==> config.mk <==
export PLATFORM = asap7
export DESIGN_NAME = wb_port_arbiter
export DESIGN_NICKNAME = d
export VERILOG_FILES = /design/src/rtl/wb_port_arbiter_pkg.sv /design/src/rtl/wb_skid_fifo.sv /design/src/rtl/wb_port_arbiter.sv
export SDC_FILE = /design/constraint.sdc
export NUM_CORES = 1
export LEC_CHECK = 0
export ABC_AREA = 1
export BUFFER_PORTS_ARGS = -buffer_cell BUFx2_ASAP7_75t_R
export CORE_ASPECT_RATIO = 0.75
export CORE_MARGIN = 1
export CORE_UTILIZATION = 35
export CORNER = BC
export CTS_BUF_LIST = BUFx4_ASAP7_75t_R BUFx8_ASAP7_75t_R
export DETAILED_ROUTE_END_ITERATION = 8
export SYNTH_ARGS = -nofsm -noshare
export SYNTH_HDL_FRONTEND = slang
export SYNTH_SLANG_ARGS = --single-unit
export TNS_END_PERCENT = 10
==> constraint.sdc <==
# times in ps, capacitances in fF
create_clock -name clk -period 160 [get_ports clk]
set_input_delay 32 -clock clk [delete_from_list [all_inputs] [get_ports clk]]
set_output_delay 32 -clock clk [all_outputs]
set_load 1 [all_outputs]
==> src/rtl/wb_port_arbiter_pkg.sv <==
// Shared types for the writeback port arbiter: grant encoding for the single
// register-file write port.
package wb_port_arbiter_pkg;

  typedef enum logic [1:0] {
    GNT_NONE = 2'd0,
    GNT_PIPE = 2'd1,
    GNT_MDU  = 2'd2
  } grant_e;

endpackage

==> src/rtl/wb_skid_fifo.sv <==
// Small circular queue for MDU results. Exposes the destination field of every
// slot plus a per-slot valid mask so the top level can run hazard compares.
module wb_skid_fifo #(
  parameter int unsigned DEPTH  = 2,
  parameter int unsigned WIDTH  = 19,
  parameter int unsigned DEST_W = 3
) (
  input  logic                         clk,
  input  logic                         rst_n,
  input  logic                         push,
  input  logic                         pop,
  input  logic [WIDTH-1:0]             wdata,
  output logic [WIDTH-1:0]             rdata,
  output logic                         empty,
  output logic [$clog2(DEPTH+1)-1:0]   count,
  output logic [DEPTH-1:0]             tap_valid,
  output logic [DEST_W-1:0]            tap_dest [DEPTH]
);

  localparam int unsigned AW = $clog2(DEPTH);
  localparam int unsigned CW = $clog2(DEPTH + 1);

  logic [WIDTH-1:0] mem_q [DEPTH];
  logic [WIDTH-1:0] mem_d [DEPTH];
  logic [AW-1:0]    rd_q, rd_d, wr_q, wr_d;
  logic [CW-1:0]    count_q, count_d;
  logic [AW-1:0]    offset;

  always_comb begin
    mem_d   = mem_q;
    rd_d    = rd_q;
    wr_d    = wr_q;
    count_d = count_q;
    if (push) begin
      mem_d[wr_q] = wdata;
      wr_d        = wr_q + AW'(1);
    end
    if (pop) rd_d = rd_q + AW'(1);
    case ({push, pop})
      2'b10:   count_d = count_q + CW'(1);
      2'b01:   count_d = count_q - CW'(1);
      default: count_d = count_q;
    endcase
  end

  always_ff @(posedge clk or negedge rst_n) begin
    if (!rst_n) begin
      rd_q    <= '0;
      wr_q    <= '0;
      count_q <= '0;
      for (int unsigned i = 0; i < DEPTH; i++) mem_q[i] <= '0;
    end else begin
      rd_q    <= rd_d;
      wr_q    <= wr_d;
      count_q <= count_d;
      mem_q   <= mem_d;
    end
  end

  // A slot is live when its distance from the read pointer is below the fill count.
  always_comb begin
    tap_valid = '0;
    offset    = '0;
    for (int unsigned i = 0; i < DEPTH; i++) begin
      offset       = AW'(i) - rd_q;
      tap_valid[i] = CW'(offset) < count_q;
      tap_dest[i]  = mem_q[i][WIDTH-1 -: DEST_W];
    end
  end

  assign rdata = mem_q[rd_q];
  assign empty = (count_q == '0);
  assign count = count_q;

endmodule

==> src/rtl/wb_port_arbiter.sv <==
// Arbitrates the register-file write port between pipeline writeback and queued
// MDU results; pipeline wins unless the MDU head has waited MAX_WAIT cycles.
module wb_port_arbiter
  import wb_port_arbiter_pkg::*;
#(
  parameter int unsigned DATA_W     = 16,
  parameter int unsigned RADDR_W    = 3,
  parameter int unsigned FIFO_DEPTH = 2,
  parameter int unsigned MAX_WAIT   = 3
) (
  input  logic               clk,
  input  logic               rst_n,
  input  logic               pipe_wb_valid,
  input  logic [RADDR_W-1:0] pipe_wb_dest,
  input  logic [DATA_W-1:0]  pipe_wb_data,
  output logic               pipe_stall,
  input  logic               mdu_valid,
  output logic               mdu_ready,
  input  logic [RADDR_W-1:0] mdu_dest,
  input  logic [DATA_W-1:0]  mdu_data,
  input  logic [RADDR_W-1:0] id_src1,
  input  logic [RADDR_W-1:0] id_src2,
  input  logic [RADDR_W-1:0] id_dest,
  output logic               id_hazard,
  output logic               rf_we,
  output logic [RADDR_W-1:0] rf_waddr,
  output logic [DATA_W-1:0]  rf_wdata
);

  localparam int unsigned WW = $clog2(MAX_WAIT + 1);
  localparam int unsigned CW = $clog2(FIFO_DEPTH + 1);
  localparam int unsigned EW = RADDR_W + DATA_W;

  grant_e              gnt;
  logic                push, pop, empty;
  logic [CW-1:0]       count;
  logic [EW-1:0]       head;
  logic [FIFO_DEPTH-1:0] tap_valid;
  logic [RADDR_W-1:0]  tap_dest [FIFO_DEPTH];
  logic [RADDR_W-1:0]  head_dest;
  logic [DATA_W-1:0]   head_data;

  logic [WW-1:0]       wait_q, wait_d;
  logic                rf_we_q, rf_we_d;
  logic [RADDR_W-1:0]  rf_waddr_q, rf_waddr_d;
  logic [DATA_W-1:0]   rf_wdata_q, rf_wdata_d;

  wb_skid_fifo #(
    .DEPTH  (FIFO_DEPTH),
    .WIDTH  (EW),
    .DEST_W (RADDR_W)
  ) u_fifo (
    .clk       (clk),
    .rst_n     (rst_n),
    .push      (push),
    .pop       (pop),
    .wdata     ({mdu_dest, mdu_data}),
    .rdata     (head),
    .empty     (empty),
    .count     (count),
    .tap_valid (tap_valid),
    .tap_dest  (tap_dest)
  );

  assign head_dest = head[EW-1 -: RADDR_W];
  assign head_data = head[DATA_W-1:0];
  assign mdu_ready = (count != CW'(FIFO_DEPTH));
  assign push      = mdu_valid && mdu_ready;
  assign pop       = (gnt == GNT_MDU);
  assign pipe_stall = pipe_wb_valid && (gnt == GNT_MDU);

  always_comb begin
    gnt = GNT_NONE;
    if (!empty && (!pipe_wb_valid || wait_q == WW'(MAX_WAIT))) gnt = GNT_MDU;
    else if (pipe_wb_valid)                                    gnt = GNT_PIPE;
  end

  always_comb begin
    wait_d = wait_q;
    if (empty || gnt == GNT_MDU)     wait_d = '0;
    else if (wait_q != WW'(MAX_WAIT)) wait_d = wait_q + WW'(1);
  end

  // Writes to R0 still consume the grant; only the write enable is suppressed.
  always_comb begin
    rf_we_d    = 1'b0;
    rf_waddr_d = rf_waddr_q;
    rf_wdata_d = rf_wdata_q;
    unique case (gnt)
      GNT_PIPE: begin
        rf_we_d    = (pipe_wb_dest != '0);
        rf_waddr_d = pipe_wb_dest;
        rf_wdata_d = pipe_wb_data;
      end
      GNT_MDU: begin
        rf_we_d    = (head_dest != '0);
        rf_waddr_d = head_dest;
        rf_wdata_d = head_data;
      end
      default: ;
    endcase
  end

  // Entries popped this cycle still match: their write lands on the next edge.
  always_comb begin
    id_hazard = 1'b0;
    for (int unsigned i = 0; i < FIFO_DEPTH; i++) begin
      if (tap_valid[i] && tap_dest[i] != '0 &&
          (tap_dest[i] == id_src1 || tap_dest[i] == id_src2 || tap_dest[i] == id_dest))
        id_hazard = 1'b1;
    end
    if (push && mdu_dest != '0 &&
        (mdu_dest == id_src1 || mdu_dest == id_src2 || mdu_dest == id_dest))
      id_hazard = 1'b1;
  end

  always_ff @(posedge clk or negedge rst_n) begin
    if (!rst_n) begin
      wait_q     <= '0;
      rf_we_q    <= 1'b0;
      rf_waddr_q <= '0;
      rf_wdata_q <= '0;
    end else begin
      wait_q     <= wait_d;
      rf_we_q    <= rf_we_d;
      rf_waddr_q <= rf_waddr_d;
      rf_wdata_q <= rf_wdata_d;
    end
  end

  assign rf_we    = rf_we_q;
  assign rf_waddr = rf_waddr_q;
  assign rf_wdata = rf_wdata_q;

endmodule

==> asap7_excerpts/config.mk <==
# From asap7/config.mk (excerpt)
# The design's config.mk overrides what is set with ?=.
export DONT_USE_CELLS          = *x1p*_ASAP7* *xp*_ASAP7*
export DONT_USE_CELLS          += SDF* ICG*
export MIN_ROUTING_LAYER       ?= M2
export MIN_CLK_ROUTING_LAYER   ?= M4
export MAX_ROUTING_LAYER       ?= M7
==> asap7_excerpts/tech.lef <==
# From asap7/lef/asap7_tech_1x_201209.lef (excerpt)
LAYER M1
  TYPE ROUTING ;
  DIRECTION VERTICAL ;
  PITCH 0.036 ;
  WIDTH 0.018 ;
END M1
LAYER M2
  TYPE ROUTING ;
  DIRECTION HORIZONTAL ;
  WIDTH 0.018 ;
  PITCH 0.045 0.036 ;
END M2
LAYER M3
  TYPE ROUTING ;
  DIRECTION VERTICAL ;
  PITCH 0.036 ;
  WIDTH 0.018 ;
END M3
LAYER M4
  TYPE ROUTING ;
  DIRECTION HORIZONTAL ;
  PITCH 0.048 ;
  WIDTH 0.024 ;
END M4
LAYER M5
  TYPE ROUTING ;
  DIRECTION VERTICAL ;
  PITCH 0.048 ;
  WIDTH 0.024 ;
END M5
LAYER M6
  TYPE ROUTING ;
  DIRECTION HORIZONTAL ;
  PITCH 0.064 ;
  WIDTH 0.032 ;
END M6
LAYER M7
  TYPE ROUTING ;
  DIRECTION VERTICAL ;
  PITCH 0.064 ;
  WIDTH 0.032 ;
  TYPE ROUTING ;
  DIRECTION VERTICAL ;
END M7
# From asap7/lef/asap7sc7p5t_28_R_1x_220121a.lef (excerpt)
SITE asap7sc7p5t
  CLASS CORE ;
  SIZE 0.054 BY 0.270 ;
END asap7sc7p5t
==> asap7_excerpts/setRC.tcl <==
# From asap7/setRC.tcl (excerpt)
# Resistance in kohm and capacitance in fF, per um of wire. Final timing uses extracted values instead.
set_layer_rc -layer M2 -resistance 4.62311E-02 -capacitance 1.84542E-01
set_layer_rc -layer M3 -resistance 3.63251E-02 -capacitance 1.53955E-01
set_layer_rc -layer M4 -resistance 2.03083E-02 -capacitance 1.89434E-01
set_layer_rc -layer M5 -resistance 1.93005E-02 -capacitance 1.71593E-01
set_layer_rc -layer M6 -resistance 1.18619E-02 -capacitance 1.76146E-01
set_layer_rc -layer M7 -resistance 1.25311E-02 -capacitance 1.47030E-01
set_wire_rc -signal -resistance 3.23151E-02 -capacitance 1.73323E-01
set_wire_rc -clock -resistance 5.13971E-02 -capacitance 1.44549E-01
==> asap7_excerpts/cells.lib <==
/* Parts of the Liberty data used for synthesis and timing (excerpt, values as in the source). It
   holds, for a selection of cell families, the type with the most total area after synthesis of run
   1. It also covers part of the worst setup path after synthesis of run 1. Delay tables are given
   for some arcs of that path. Of an arc's conditions, only those that set its delay on the path are
   kept. The other tables are samples, cut to their first index points. All files have the units and
   conditions of the first. Everything else is left out. */
/* asap7/lib/NLDM/asap7sc7p5t_AO_RVT_FF_nldm_211120.lib.gz */
library (asap7sc7p5t_AO_RVT_FF_nldm_211120) {
  delay_model : table_lookup;
  capacitive_load_unit (1,ff);
  leakage_power_unit : "1pW";
  time_unit : "1ps";
  voltage_unit : "1V";
  nom_temperature : 0;
  nom_voltage : 0.77;
  operating_conditions (PVT_0P77V_0C) {
    process : 1;
    temperature : 0;
    voltage : 0.77;
  }
  lu_table_template (delay_template_7x7_x1) {
    variable_1 : input_net_transition;
    variable_2 : total_output_net_capacitance;
  }
  cell (AO21x1_ASAP7_75t_R) {
    area : 0.08748;
    leakage_power () {
      value : 82.0151;
    }
    pin (Y) {
      direction : output;
      function : "(A1 * A2) + (B)";
      max_capacitance : 46.08;
    }
    pin (A1) {
      direction : input;
      capacitance : 0.620008;
    }
    pin (A2) {
      direction : input;
      capacitance : 0.634173;
    }
    pin (B) {
      direction : input;
      capacitance : 0.634463;
    }
  }
  cell (AO21x2_ASAP7_75t_R) {
    area : 0.10206;
    pin (Y) {
      direction : output;
      function : "(A1 * A2) + (B)";
      max_capacitance : 92.16;
      timing () {
        related_pin : "B";
        timing_sense : positive_unate;
        timing_type : combinational;
        when : "(!A1 * A2)";
        cell_rise (delay_template_7x7_x1) {
          index_1 ("5, 10, 20, 40, 80, 160, 320");
          index_2 ("1.44, 2.88, 5.76, 11.52, 23.04, 46.08, 92.16");
          values ( \
            "11.8225, 14.0856, 18.1421, 25.875, 41.1293, 71.5359, 132.269", \
            "13.3961, 15.6574, 19.7166, 27.4601, 42.7185, 73.1292, 133.864", \
            "15.9764, 18.2653, 22.3374, 30.0745, 45.3483, 75.7634, 136.507", \
            "19.4953, 21.8314, 25.9568, 33.7272, 49.038, 79.4501, 140.198", \
            "23.9711, 26.4113, 30.6222, 38.3914, 53.7344, 84.267, 144.957", \
            "29.3924, 32.0813, 36.4641, 44.2767, 59.5077, 89.9553, 150.651", \
            "35.201, 38.3243, 43.0847, 51.0984, 66.3452, 96.8847, 157.531" \
          );
        }
      }
    }
    pin (A1) {
      direction : input;
      capacitance : 0.619635;
    }
    pin (A2) {
      direction : input;
      capacitance : 0.635558;
    }
    pin (B) {
      direction : input;
      capacitance : 0.635811;
    }
  }
}
/* asap7/lib/NLDM/asap7sc7p5t_SIMPLE_RVT_FF_nldm_211120.lib.gz */
library (asap7sc7p5t_SIMPLE_RVT_FF_nldm_250407) {
  lu_table_template (delay_template_7x7) {
    variable_1 : input_net_transition;
    variable_2 : total_output_net_capacitance;
  }
  cell (NAND2x2_ASAP7_75t_R) {
    area : 0.1458;
    pin (Y) {
      direction : output;
      function : "(!A) + (!B)";
      max_capacitance : 92.16;
      timing () {
        related_pin : "B";
        timing_sense : negative_unate;
        timing_type : combinational;
        cell_rise (delay_template_7x7) {
          index_1 ("5, 10, 20, 40, 80, 160, 320");
          index_2 ("1.44, 2.88, 5.76, 11.52, 23.04, 46.08, 92.16");
          values ( \
            "6.34255, 8.44249, 12.4331, 20.1678, 35.4578, 65.9191, 126.773", \
            "7.92297, 10.0419, 14.0515, 21.8378, 37.182, 67.673, 128.519", \
            "10.1703, 12.9648, 17.418, 25.23, 40.6147, 71.1516, 132.055", \
            "13.4707, 17.103, 22.9483, 32.1045, 47.5638, 78.1597, 139.102", \
            "18.4065, 23.1983, 30.8732, 42.9056, 61.3501, 92.3147, 153.208", \
            "26.0384, 32.2279, 42.4121, 58.3301, 82.613, 119.963, 181.664", \
            "38.362, 46.5426, 59.8287, 80.7345, 113.105, 162.384, 237.035" \
          );
        }
      }
    }
    pin (A) {
      direction : input;
      capacitance : 2.09909;
    }
    pin (B) {
      direction : input;
      capacitance : 2.22176;
    }
  }
  cell (NOR2x1_ASAP7_75t_R) {
    area : 0.08748;
    cell_leakage_power : 45.8729;
    leakage_power () {
      value : 45.8729;
    }
    pin (Y) {
      direction : output;
      function : "(!A * !B)";
      max_capacitance : 46.08;
    }
    pin (A) {
      direction : input;
      capacitance : 1.08944;
    }
    pin (B) {
      direction : input;
      capacitance : 1.10419;
    }
  }
  cell (NOR2x2_ASAP7_75t_R) {
    area : 0.1458;
    pin (Y) {
      direction : output;
      function : "(!A * !B)";
      max_capacitance : 92.16;
      timing () {
        related_pin : "B";
        timing_sense : negative_unate;
        timing_type : combinational;
        cell_fall (delay_template_7x7) {
          index_1 ("5, 10, 20, 40, 80, 160, 320");
          index_2 ("1.44, 2.88, 5.76, 11.52, 23.04, 46.08, 92.16");
          values ( \
            "5.86813, 7.70801, 11.1926, 17.9782, 31.4243, 58.2218, 111.784", \
            "7.20706, 9.18673, 12.7118, 19.545, 33.0224, 59.8424, 113.377", \
            "8.93499, 11.553, 15.7468, 22.679, 36.2024, 63.0602, 116.682", \
            "11.2469, 14.6501, 20.1329, 28.7236, 42.6161, 69.531, 123.135", \
            "14.3224, 18.793, 26.023, 37.358, 54.6758, 82.4575, 136.105", \
            "18.4472, 24.3319, 33.7411, 48.7668, 71.5415, 106.529, 162.142", \
            "23.7494, 31.6237, 44.0818, 63.6772, 93.9787, 140.067, 210.148" \
          );
        }
      }
    }
    pin (A) {
      direction : input;
      capacitance : 2.10831;
    }
    pin (B) {
      direction : input;
      capacitance : 2.22658;
    }
  }
  cell (XOR2x2_ASAP7_75t_R) {
    area : 0.16038;
    cell_leakage_power : 157.72;
    leakage_power () {
      value : 157.72;
    }
    pin (Y) {
      direction : output;
      function : "(A * !B) + (!A * B)";
      max_capacitance : 92.16;
    }
    pin (A) {
      direction : input;
      capacitance : 0.995826;
    }
    pin (B) {
      direction : input;
      capacitance : 1.08174;
    }
  }
}
/* asap7/lib/NLDM/asap7sc7p5t_SEQ_RVT_FF_nldm_220123.lib */
library (asap7sc7p5t_SEQ_RVT_FF_nldm_220123) {
  power_lut_template (passive_power_template_7x1) {
    variable_1 : input_transition_time;
  }
  cell (DFFASRHQNx1_ASAP7_75t_R) {
    area : 0.37908;
    leakage_power () {
      value : 190.671;
    }
    pin (QN) {
      direction : output;
      function : "IQN";
      max_capacitance : 46.08;
    }
    pin (CLK) {
      direction : input;
      capacitance : 0.503152;
      internal_power () {
        when : "(!D * !RESETN * !SETN * !QN)";
        rise_power (passive_power_template_7x1) {
          index_1 ("5, 10");
          values ( \
            "0.3345, 0.32966" \
          );
        }
      }
    }
    pin (D) {
      direction : input;
      capacitance : 0.623429;
    }
    pin (RESETN) {
      direction : input;
      capacitance : 0.802909;
    }
    pin (SETN) {
      direction : input;
      capacitance : 1.16446;
    }
    ff (IQN,IQNN) {
      clear : "!SETN";
      clocked_on : "CLK";
      next_state : "!D";
      preset : "!RESETN";
    }
  }
}
# Cells and area after synthesis of run 1, for the excerpt's cell types
# synth_cell_usage
cell	n	total_area_um2
DFFASRHQNx1	64	24.261
AO21x1	83	7.261
NOR2x1	61	5.336
XOR2x2	21	3.368
AO21x2	13	1.327
NAND2x2	4	0.583
NOR2x2	1	0.146
other types (21)	155	13.661
total	402	55.943

# Slew, load and delay along the worst setup path after synthesis of run 1
# OpenSTA, ideal clock, no wires.
# synth_path_start
path_type	reg-to-reg
launch_clk_at_ps	0.0
# synth_arcs
cell	arc	edges	in_slew_ps	load_fF	cell_delay_ps
DFFASRHQNx1	CLK to QN	rise to fall	0.0	7.24	58.8
INVx3	A to Y	fall to rise	47.2	2.87	13.4
NAND2x2	B to Y	rise to fall	16.2	4.31	11.1
NAND2x2	B to Y	fall to rise	18.0	4.46	14.8
NOR2x2	B to Y	rise to fall	18.4	3.17	11.6
BUFx12f	A to Y	fall to fall	18.2	12.11	18.2
BUFx12f	A to Y	fall to fall	9.9	11.02	15.4
NOR2x1	B to Y	fall to rise	9.1	0.63	6.8
AO21x2	B to Y	rise to rise	9.9	0.62	12.1
# synth_capture
t_arrival_ps	162.3
required_ps	145.3
path_slack_ps	-17.0

==> results.txt, run 1 <==
CTS tree: done
CTS Buf Count: 9
Max transition margin: 74.8%
# port buffers: 73
status: complete, but fails checks
pre-CTS WS: -15.2 ps
Worst VDD drop: 12.3 mV
Max FO, Critical Path: 3
critical path required time: 128 ps
FF+latch count, synth: 64
max_cap viols: 0
DRC violations left: 0
number of nets still failing antenna checks after routing: 0
Worst setup EP type: output pin
Slew @ Worst Pin: 80.7 ps
via count: 3,862
CORE AREA: 157 um^2
final number of max-transition violations: 0
antenna cells: 0
GPL Wtd Cong: 0.555
Reg clk slew, reported paths: 17 ps
commonest non-fill, non-tap cell in the layout: BUFx2
setup ws final: -64.4 ps
H-tree depth: 3
Syn. warnings: 1
final WL: 1100 um
global route overflow: 0
Simple-Gate Fraction of Synth Area: 20.6%
Fin. Hold Viols: 0
Compound-Gate Fraction of Synth Area: 18.0%
worst-skew pair later-pin latency: 47 ps
clock sink total: 64
RSZ-0062 raised after global routing: true
Adder-Cell Fraction of Synth Area: 0%
area grow syn2layout: 28.6%
main combinational cell family by area after synthesis: simple AND/OR/NAND/NOR gates
distinct cell type count after synthesis: 28
main area contributors after synthesis: DFFASRHQNx1, AO21x1, NOR2x1
most frequent cells in the layout: BUFx2, AO21x1, DFFASRHQNx1, TIEHIx1, NOR2x1
vias in the first global route: 3,642
Fin Clk Skew: 3.01 ps
Seq/Total Area, Yosys: 43.4%
Final Critical Period: 224 ps
Post-DP HPWL: 845 um
Die Y-Extent: 12.9 um
largest net degree at the start of global routing: 47
first-pass GRT wire length: 1790 um
mean post-synth cell area: 0.139 um^2
Startpoint Class: flop
# setup viols final: 64
Initial Util: 35.7%
share of layout cells above drive strength 1: 42.7%
nets: 639
router iterations before antenna repair: 2
Sum Neg Setup Slack: -1119 ps
PwrDens: 54,900 nW/um^2
vias per std cell: 5.74
Row Count: 40
failing checks: negative setup slack
Post-Syn Area: 55.9 um^2
post-synthesis instance total: 402
fmax: 4.46 GHz
gr usage total: 6.52%
initial DRC count: 68
area leader, netlist: DFFASRHQNx1
Die Area: 215 um^2
die width: 16.6 um
Arrival @ worst endpoint: 192 ps
Final period util: 140%
top-area cell type share of the netlist area: 43.4%
clk root buf: BUFx4
leakage: 38.0 nW
Crit Path Category: flop to output pin
XOR/XNOR Fraction of Synth Area: 9.17%
Boundary Pins: 74
Clock Path Buffers: 2
HP Class: primary input to asynchronous set/reset pin
routed len/inst: 1.64 um
cell type report:
| class | instances | area [um^2] |
|---|---|---|
| repair buffers | 137 | 11.7 |
| clock buffers | 9 | 0.919 |
| tie cells | 64 | 2.80 |
| flip-flops and latches | 64 | 24.3 |
| fillers | 842 | 84.9 |
| multi-input cells | 263 | 27.2 |
| clock inverters | 7 | 0.554 |
| well taps | 80 | 2.33 |
| inverters | 49 | 2.27 |
worst max-delay path, stage by stage (launching register included):
cell         delay, ps
DFFASRHQNx1         57
NAND2x2             18
OA21x2              18
OA21x2              17
OAI21x1              9
NAND3x1             12
BUFx3               14
final timing paths:
| path | startpoint | endpoint | slack [ps] | cells after the start |
|---|---|---|---|---|
| worst max-delay path | u_fifo.count[1] | id_hazard | -64 | 6 |
| worst min-delay path | rst_n | rf_wdata[6] | 5 | 3 |
| worst max register to register | u_fifo.count[1] | u_fifo.count[0] | -26 | 6 |
| worst min register to register | wait_q[0] | wait_q[0] | 43 | 1 |
| max in group asynchronous | rst_n | u_fifo.mem_q[19] | 126 | 3 |
| min in group clk | mdu_dest[1] | u_fifo.tap_dest[4] | 8 | 2 |
stage by stage:
stage          util [%]  std cells  hold slack, ps  area (um^2)  total power, mW
2_1_floorplan         -        465            15.1         58.8             3.03
3_3_place_gp       43.4        635            41.9         68.1             3.46
3_5_place_dp       43.4        635            42.1         68.1             3.48
4_1_cts            46.0        674            7.32         72.1             3.99
5_1_grt            45.9        673            5.81         72.0             4.11
6_report           45.9        673            5.28         72.0             3.95
metal layers:
layer	routed length, um	global-route usage (%)	vias up
M7	0	0	-
M6	0	0	0
M5	35	1.77	0
M4	87	2.48	46
M3	452	10.9	180
M2	527	17.1	2069
M1	-	-	1567
cells in the mapped netlist:
cell type,count
AND2x2,20
AND3x1,5
AND3x4,1
AO21x1,83
AO21x2,13
AOI211x1,1
AOI22x1,2
BUFx12f,4
BUFx2,15
BUFx3,6
DFFASRHQNx1,64
INVx1,46
INVx2,1
INVx3,2
NAND2x1,8
NAND2x2,4
NAND3x1,5
NOR2x1,61
NOR2x2,1
OA211x2,1
OA21x2,3
OAI21x1,4
OAI22x1,1
OR2x2,17
OR3x1,1
TIEHIx1,1
XNOR2x2,11
XOR2x2,21
where the power goes:
| group | internal, mW | switching (mW) |
|---|---|---|
| Clock | 0.158 | 0.241 |
| Combinational | 1.29 | 0.992 |
| Sequential | 1.04 | 0.230 |
flip-flops by register name, summed over array words and instances, names as in the netlist:
signal	flops
rf_wdata	16
u_fifo.rd_q	1
rf_waddr	3
u_fifo.count	2
u_fifo.wr_q	1
rf_we	1
u_fifo.mem_q	32
wait_q	2
u_fifo.tap_dest	6
kinds of logic after synthesis:
logic type / Yosys count
xor gates and xnor gates: 32
buffers and inverters: 74
and+or+nand+nor: 123
AOI/OAI and AO/OA: 108
DFF: 64
other: 1
repair_timing:
action,in CTS,in global routing
gates resized for setup,22,3
setup buffers,6,2
endpoints found under the hold margin,35,0
setup endpoints to repair,64,67
pin swaps,10,2
hold buffers,17,0
cloned,1,0
No activity file was read; power rests on OpenSTA's default activity.
==> run 2: changes to the inputs <==
CORE_UTILIZATION = 53   (was 35)
GPL_ROUTABILITY_DRIVEN = 0   (was default)
GPL_TIMING_DRIVEN = 0   (was default)
PLACE_DENSITY = 0.8   (was default)
==> run 2 against run 1 <==
The flow still finishes with violations (negative setup slack). Critical path depth did not move. Combinational power rose by 7%. Final area increased by 1.0%. Worst hold slack better by 1.6 ps. Routed wire length is 4.0% higher. Register-to-register slack worse by 14 ps. Utilization rose by 25 points. Die area is 30% lower. Sequential share of layout area fell by 0.34 points. Largest cell class unchanged.
==> results.txt, run 2 (synthesis gave the netlist of run 1 again) <==
critical path launch point: u_fifo.tap_dest[3] (was u_fifo.count[1])
reg2reg start: u_fifo.count[1] (unchanged)
initial DRC count: 62 (was 68)
Crit Path Category: flop to output pin (unchanged)
via count: 4,100 (was 3,862)
HP Class: primary input to flop (was primary input to asynchronous set/reset pin)
final WL: 1150 um (was 1100 um)
area grow syn2layout: 30.0% (was 28.6%)
grt M2 use: 23.1% (was 17.1%)
router iterations before antenna repair: 3 (was 2)
worst-skew pair later-pin latency: 46 ps (was 47 ps)
failing checks: negative setup slack (unchanged)
critical path required time: 128 ps (about the same)
Die Y-Extent: 10.9 um (was 12.9 um)
H-tree depth: 3 (unchanged)
# setup viols final: 64 (unchanged)
max reg flops: 32 (unchanged)
max_cap viols: 0 (unchanged)
Worst setup EP type: output pin (unchanged)
flop2flop setup slack: -40 ps (was -26 ps)
fill count: 547 (was 842)
Largest Register: u_fifo.mem_q (unchanged)
number of cells on the critical path: 6 (unchanged)
first-pass GRT wire length: 1840 um (was 1790 um)
post-route insts no fill: 656 (was 673)
leakage: 39.6 nW (was 38.0 nW)
Startpoint Class: flop (unchanged)
multi-input logic area: 27.0 um^2 (was 27.2 um^2)
M3 GRT Util: 17.4% (was 10.9%)
FF+latch area: 24.3 um^2 (unchanged)
routed len/inst: 1.75 um (was 1.64 um)
Fin Clk Skew: 2.60 ps (was 3.01 ps)
gr usage total: 9.46% (was 6.52%)
commonest non-fill, non-tap cell in the layout: BUFx2 (unchanged)
number of nets still failing antenna checks after routing: 0 (unchanged)
antenna cells: 0 (unchanged)
die width: 13.9 um (was 16.6 um)
clk root buf: BUFx4 (unchanged)
crit path to: id_hazard (unchanged)
final non-filler cell area: 72.7 um^2 (was 72.0 um^2)
grt peak-use layer: M2 (unchanged)
Final Critical Period: 225 ps (was 224 ps)
Pwr Total: 4.11 mW (was 3.95 mW)
Fin. Hold Viols: 0 (unchanged)
CTS Buf Count: 9 (unchanged)
vias per std cell: 6.25 (was 5.74)
pre-CTS WS: -41.1 ps (was -15.2 ps)
status: complete, but fails checks (unchanged)
most frequent cells in the layout: BUFx2, AO21x1, DFFASRHQNx1, TIEHIx1, NOR2x1 (unchanged)
Slew @ Worst Pin: 233 ps (was 80.7 ps)
Final period util: 141% (was 140%)
Arrival @ worst endpoint: 193 ps (was 192 ps)
crit-path max cell delay: 60 ps (was 57 ps)
CTS tree: done (unchanged)
CORE AREA: 102 um^2 (was 157 um^2)
final number of max-transition violations: 0 (unchanged)
Boundary Pins: 74 (unchanged)
DP Area: 65.9 um^2 (was 68.1 um^2)
DRC violations left: 0 (unchanged)
Initial Util: 54.8% (was 35.7%)
R2R cell count: 10 (was 6)
GR Util M4: 3.09% (was 2.48%)
global route overflow: 0 (unchanged)
worst path bufs/invs: 1 (unchanged)
Row Count: 32 (was 40)
Max transition margin: 27.3% (was 74.8%)
Clock Path Buffers: 2 (unchanged)
family with the most delay on the worst path: flip-flops (unchanged)
Max FO, Critical Path: 5 (was 3)
largest net degree at the start of global routing: 65 (was 47)
PwrDens: 56,500 nW/um^2 (was 54,900 nW/um^2)
RSZ-0062 raised after global routing: true (unchanged)
share of layout cells above drive strength 1: 42.1% (was 42.7%)
vias in the first global route: 3,876 (was 3,642)
clock sink total: 64 (unchanged)
Inst Count DP: 602 (was 635)
Slowest-stage cell, CP: DFFASRHQNx1 (unchanged)
Die Area: 151 um^2 (was 215 um^2)
Reg clk slew, reported paths: 16 ps (was 17 ps)
setup ws final: -65.3 ps (was -64.4 ps)
fmax: 4.44 GHz (was 4.46 GHz)
Worst VDD drop: 11.4 mV (was 12.3 mV)
CP cell instances: XOR2x2 -> NAND2x1 -> OAI22x1 -> OAI21x1 -> NAND3x1 -> BUFx3 (was NAND2x2 -> OA21x2 -> OA21x2 -> OAI21x1 -> NAND3x1 -> BUFx3)
# port buffers: 73 (unchanged)
Post-DP HPWL: 814 um (was 845 um)
nets: 639 (unchanged)
Crit Reg-Reg Endpoint: u_fifo.mem_q[12] (was u_fifo.count[0])
Sum Neg Setup Slack: -1976 ps (was -1119 ps)
## run 2: changes by cell type in the layout (fill, tap and decap cells not counted)
cell / before / now
BUFx3: 34 / 20
BUFx12f: 1 / 8
BUFx2: 88 / 94
BUFx6f: 13 / 15
BUFx8: 0 / 2
INVx2: 4 / 2
INVx5: 2 / 0
NOR2x1: 57 / 59
NOR2x2: 5 / 3
BUFx4: 9 / 10
BUFx4f: 1 / 0
INVx1: 45 / 46
INVx3: 3 / 2
## run 2: what timing repair did
action                                  CTS  global route
setup buffers                            13            11
endpoints found under the setup margin   64            64
gates cloned                              0             2
resized for setup                        33            21
pin swaps                                 6             6
hold buffers                             16             0
hold endpoints to repair                 25             0
## run 2: worst min path at each step
| stage | start | endpoint | slack [ps] | depth (start not counted) |
|---|---|---|---|---|
| global placement | wait_q[0] | wait_q[0] | 42 | 1 |
| finish | mdu_dest[1] | u_fifo.tap_dest[1] | 7 | 2 |
| CTS | mdu_dest[1] | u_fifo.tap_dest[1] | 6 | 2 |
| global route | mdu_dest[1] | u_fifo.tap_dest[1] | 6 | 2 |
| floorplan | rst_n | rf_waddr[0] | 15 | 0 |
| detailed placement | wait_q[0] | wait_q[0] | 43 | 1 |
## run 2: through the flow
stage	utilization, %	hold WS, ps
floorplan	-	15.1
global placement	64.5	42.2
detailed placement	64.5	42.8
CTS	69.6	6.35
global route	71.2	5.90
finish	71.2	6.87
## run 2: per-layer routing
layer	up-vias	wire length, um
M1	1566	-
M2	2214	432
M3	274	520
M4	46	148
M5	0	44
M6	0	0
M7	-	0
## run 2: final cells by class
| type | count | share of cell area [%] |
|---|---|---|
| Multi-Input combinational cell | 263 | 37.2 |
| Sequential cell | 64 | 33.4 |
| Timing Repair Buffer | 113 | 13.1 |
| Buffer | 24 | 4.67 |
| Tie cell | 64 | 3.85 |
| Inverter | 49 | 3.13 |
| Tap cell | 64 | 2.57 |
| Clock buffer | 12 | 1.88 |
| Clock inverter | 3 | 0.281 |
## run 2: report_power, final
group | switching [mW] | internal [mW]
clock network | 0.210 | 0.212
registers | 0.198 | 1.05
logic | 1.06 | 1.37
total | 1.47 | 2.63
==> run 3: changes to the inputs <==
PLACE_DENSITY = 0.81   (was 0.8)
==> run 3 against run 2 <==
The run still ends with negative setup slack unresolved. Flip-flop and latch count did not move. Routed wire length fell by 0.87%. Register-to-register slack got worse by 3 ps. Count of clock-buffer cells in the layout rose by 1. Final cell count rose by 0.30%. Fmax rose by 0.15%. Combinational power barely moved. Critical path depth did not move. Via count fell by 0.44%.
==> results.txt, run 3 (synthesis gave the netlist of run 1 again) <==
Boundary Pins: 74 (unchanged)
commonest non-fill, non-tap cell in the layout: BUFx2 (unchanged)
wire length on M2: 415 um (was 432 um)
status: complete, but fails checks (unchanged)
share of layout cells above drive strength 1: 43.1% (was 42.1%)
Post-DP HPWL: 808 um (was 814 um)
CTS Buf Count: 9 (unchanged)
largest net degree at the start of global routing: 65 (unchanged)
DP Area: 65.9 um^2 (unchanged)
Slew @ Worst Pin: 235 ps (was 233 ps)
M4 WL: 167 um (was 148 um)
Die Y-Extent: 10.9 um (unchanged)
die width: 13.9 um (unchanged)
max_cap viols: 0 (unchanged)
max reg flops: 32 (unchanged)
Worst setup EP type: output pin (unchanged)
router iterations before antenna repair: 3 (unchanged)
final non-filler cell area: 73.0 um^2 (was 72.7 um^2)
final number of max-transition violations: 0 (unchanged)
leakage: 39.9 nW (was 39.6 nW)
Fin Clk Skew: 2.39 ps (was 2.60 ps)
Arrival @ worst endpoint: 193 ps (about the same)
via count: 4,082 (was 4,100)
Startpoint Class: flop (unchanged)
Final Critical Period: 225 ps (about the same)
Die Area: 151 um^2 (unchanged)
Clock Path Buffers: 2 (unchanged)
clock sink total: 64 (unchanged)
critical path required time: 128 ps (about the same)
final WL: 1140 um (was 1150 um)
worst-skew pair later-pin latency: 46 ps (about the same)
# setup viols final: 64 (unchanged)
CORE AREA: 102 um^2 (unchanged)
Max FO, Critical Path: 6 (was 5)
area grow syn2layout: 30.5% (was 30.0%)
CTS tree: done (unchanged)
Final Core Density: 71.5% (was 71.2%)
antenna cells: 0 (unchanged)
DRC violations left: 0 (unchanged)
Initial Util: 54.8% (unchanged)
H-tree depth: 3 (unchanged)
global route overflow: 0 (unchanged)
HP Class: primary input to flop (unchanged)
vias in the first global route: 3,765 (was 3,876)
initial DRC count: 48 (was 62)
PwrDens: 56,500 nW/um^2 (about the same)
nets: 640 (was 639)
# port buffers: 73 (unchanged)
Sum Neg Setup Slack: -1980 ps (was -1976 ps)
vias per std cell: 6.20 (was 6.25)
routed len/inst: 1.73 um (was 1.75 um)
setup ws final: -65.0 ps (was -65.3 ps)
Worst VDD drop: 11.8 mV (was 11.4 mV)
Row Count: 32 (unchanged)
Largest Register: u_fifo.mem_q (unchanged)
gr usage total: 9.54% (was 9.46%)
failing checks: negative setup slack (unchanged)
Reg clk slew, reported paths: 16 ps (about the same)
Max transition margin: 26.5% (was 27.3%)
RSZ-0062 raised after global routing: true (unchanged)
most frequent cells in the layout: BUFx2, AO21x1, DFFASRHQNx1, TIEHIx1, NOR2x1 (unchanged)
clk root buf: BUFx4 (unchanged)
hold slack: 7.54 ps (was 6.87 ps)
number of nets still failing antenna checks after routing: 0 (unchanged)
WL M3: 509 um (was 520 um)
first-pass GRT wire length: 1830 um (was 1840 um)
Fin. Hold Viols: 0 (unchanged)
pre-CTS WS: -40.6 ps (was -41.1 ps)
fmax: 4.45 GHz (was 4.44 GHz)
Final period util: 141% (about the same)
Crit Path Category: flop to output pin (unchanged)
run 3: cell types whose count changed in the layout (fill, tap and decap cells not counted), sizes merged:
cell	before	now
BUF	149	151
run 3: timing repair:
action / 4_1_cts / 5_1_grt
setup buffers: 15 / 12
hold endpoints to repair: 24 / 0
pin swaps: 6 / 10
resized for setup: 44 / 24
endpoints found under the setup margin: 64 / 64
hold buffers: 16 / 0
gates cloned: 2 / 0
run 3: cell type report:
type	count	area, um^2
Timing Repair Buffer	114	9.49
Inverter	49	2.30
Tap cell	64	1.87
Multi-Input combinational cell	263	27.4
Clock buffer	13	1.47
Tie cell	64	2.80
Clock inverter	3	0.190
Sequential cell	64	24.3
Fill cell	539	29.2
Buffer	24	3.22
run 3: worst max-delay path, cell delays in order (launching register included):
cell,delay (ps)
DFFASRHQNx1,40
BUFx2,23
XOR2x2,27
AND3x1,21
OAI21x1,9
NAND3x1,12
BUFx3,14
run 3: path summary, 6_finish.rpt:
| path | start | endpoint | slack [ps] | cells past startpoint |
|---|---|---|---|---|
| min in group asynchronous | rst_n | rf_wdata[6] | 20 | 1 |
| worst min register to register | wait_q[0] | wait_q[0] | 45 | 1 |
| worst max-delay path | u_fifo.tap_dest[4] | id_hazard | -65 | 6 |
| worst max register to register | u_fifo.count[1] | u_fifo.count[1] | -44 | 10 |
| worst min-delay path | mdu_dest[1] | u_fifo.tap_dest[1] | 8 | 2 |
| max in group asynchronous | rst_n | u_fifo.mem_q[19] | 80 | 1 |
run 3: metrics by stage:
stage,total power [mW],std cells
after floorplan,3.03,465
after global placement,3.36,602
after detailed placement,3.39,602
after CTS,4.05,651
after global routing,4.27,658
final,4.13,658
run 3: power by group:
part | total, mW | leakage (nW) | switching, mW | internal (mW)
Combinational | 2.44 | 31.2 | 1.07 | 1.37
Sequential | 1.25 | 7.41 | 0.201 | 1.05
Clock | 0.439 | 1.26 | 0.213 | 0.226
Total | 4.13 | 39.9 | 1.48 | 2.64
run 3: per-layer routing:
metal / up-vias / global-route usage [%] / part of all wire (%)
M7: - / 0 / 0
M5: 0 / 3.11 / 3.9
M4: 40 / 3.30 / 15
M6: 0 / 0 / 0
M3: 318 / 17.1 / 45
M2: 2155 / 23.7 / 37
M1: 1569 / - / -
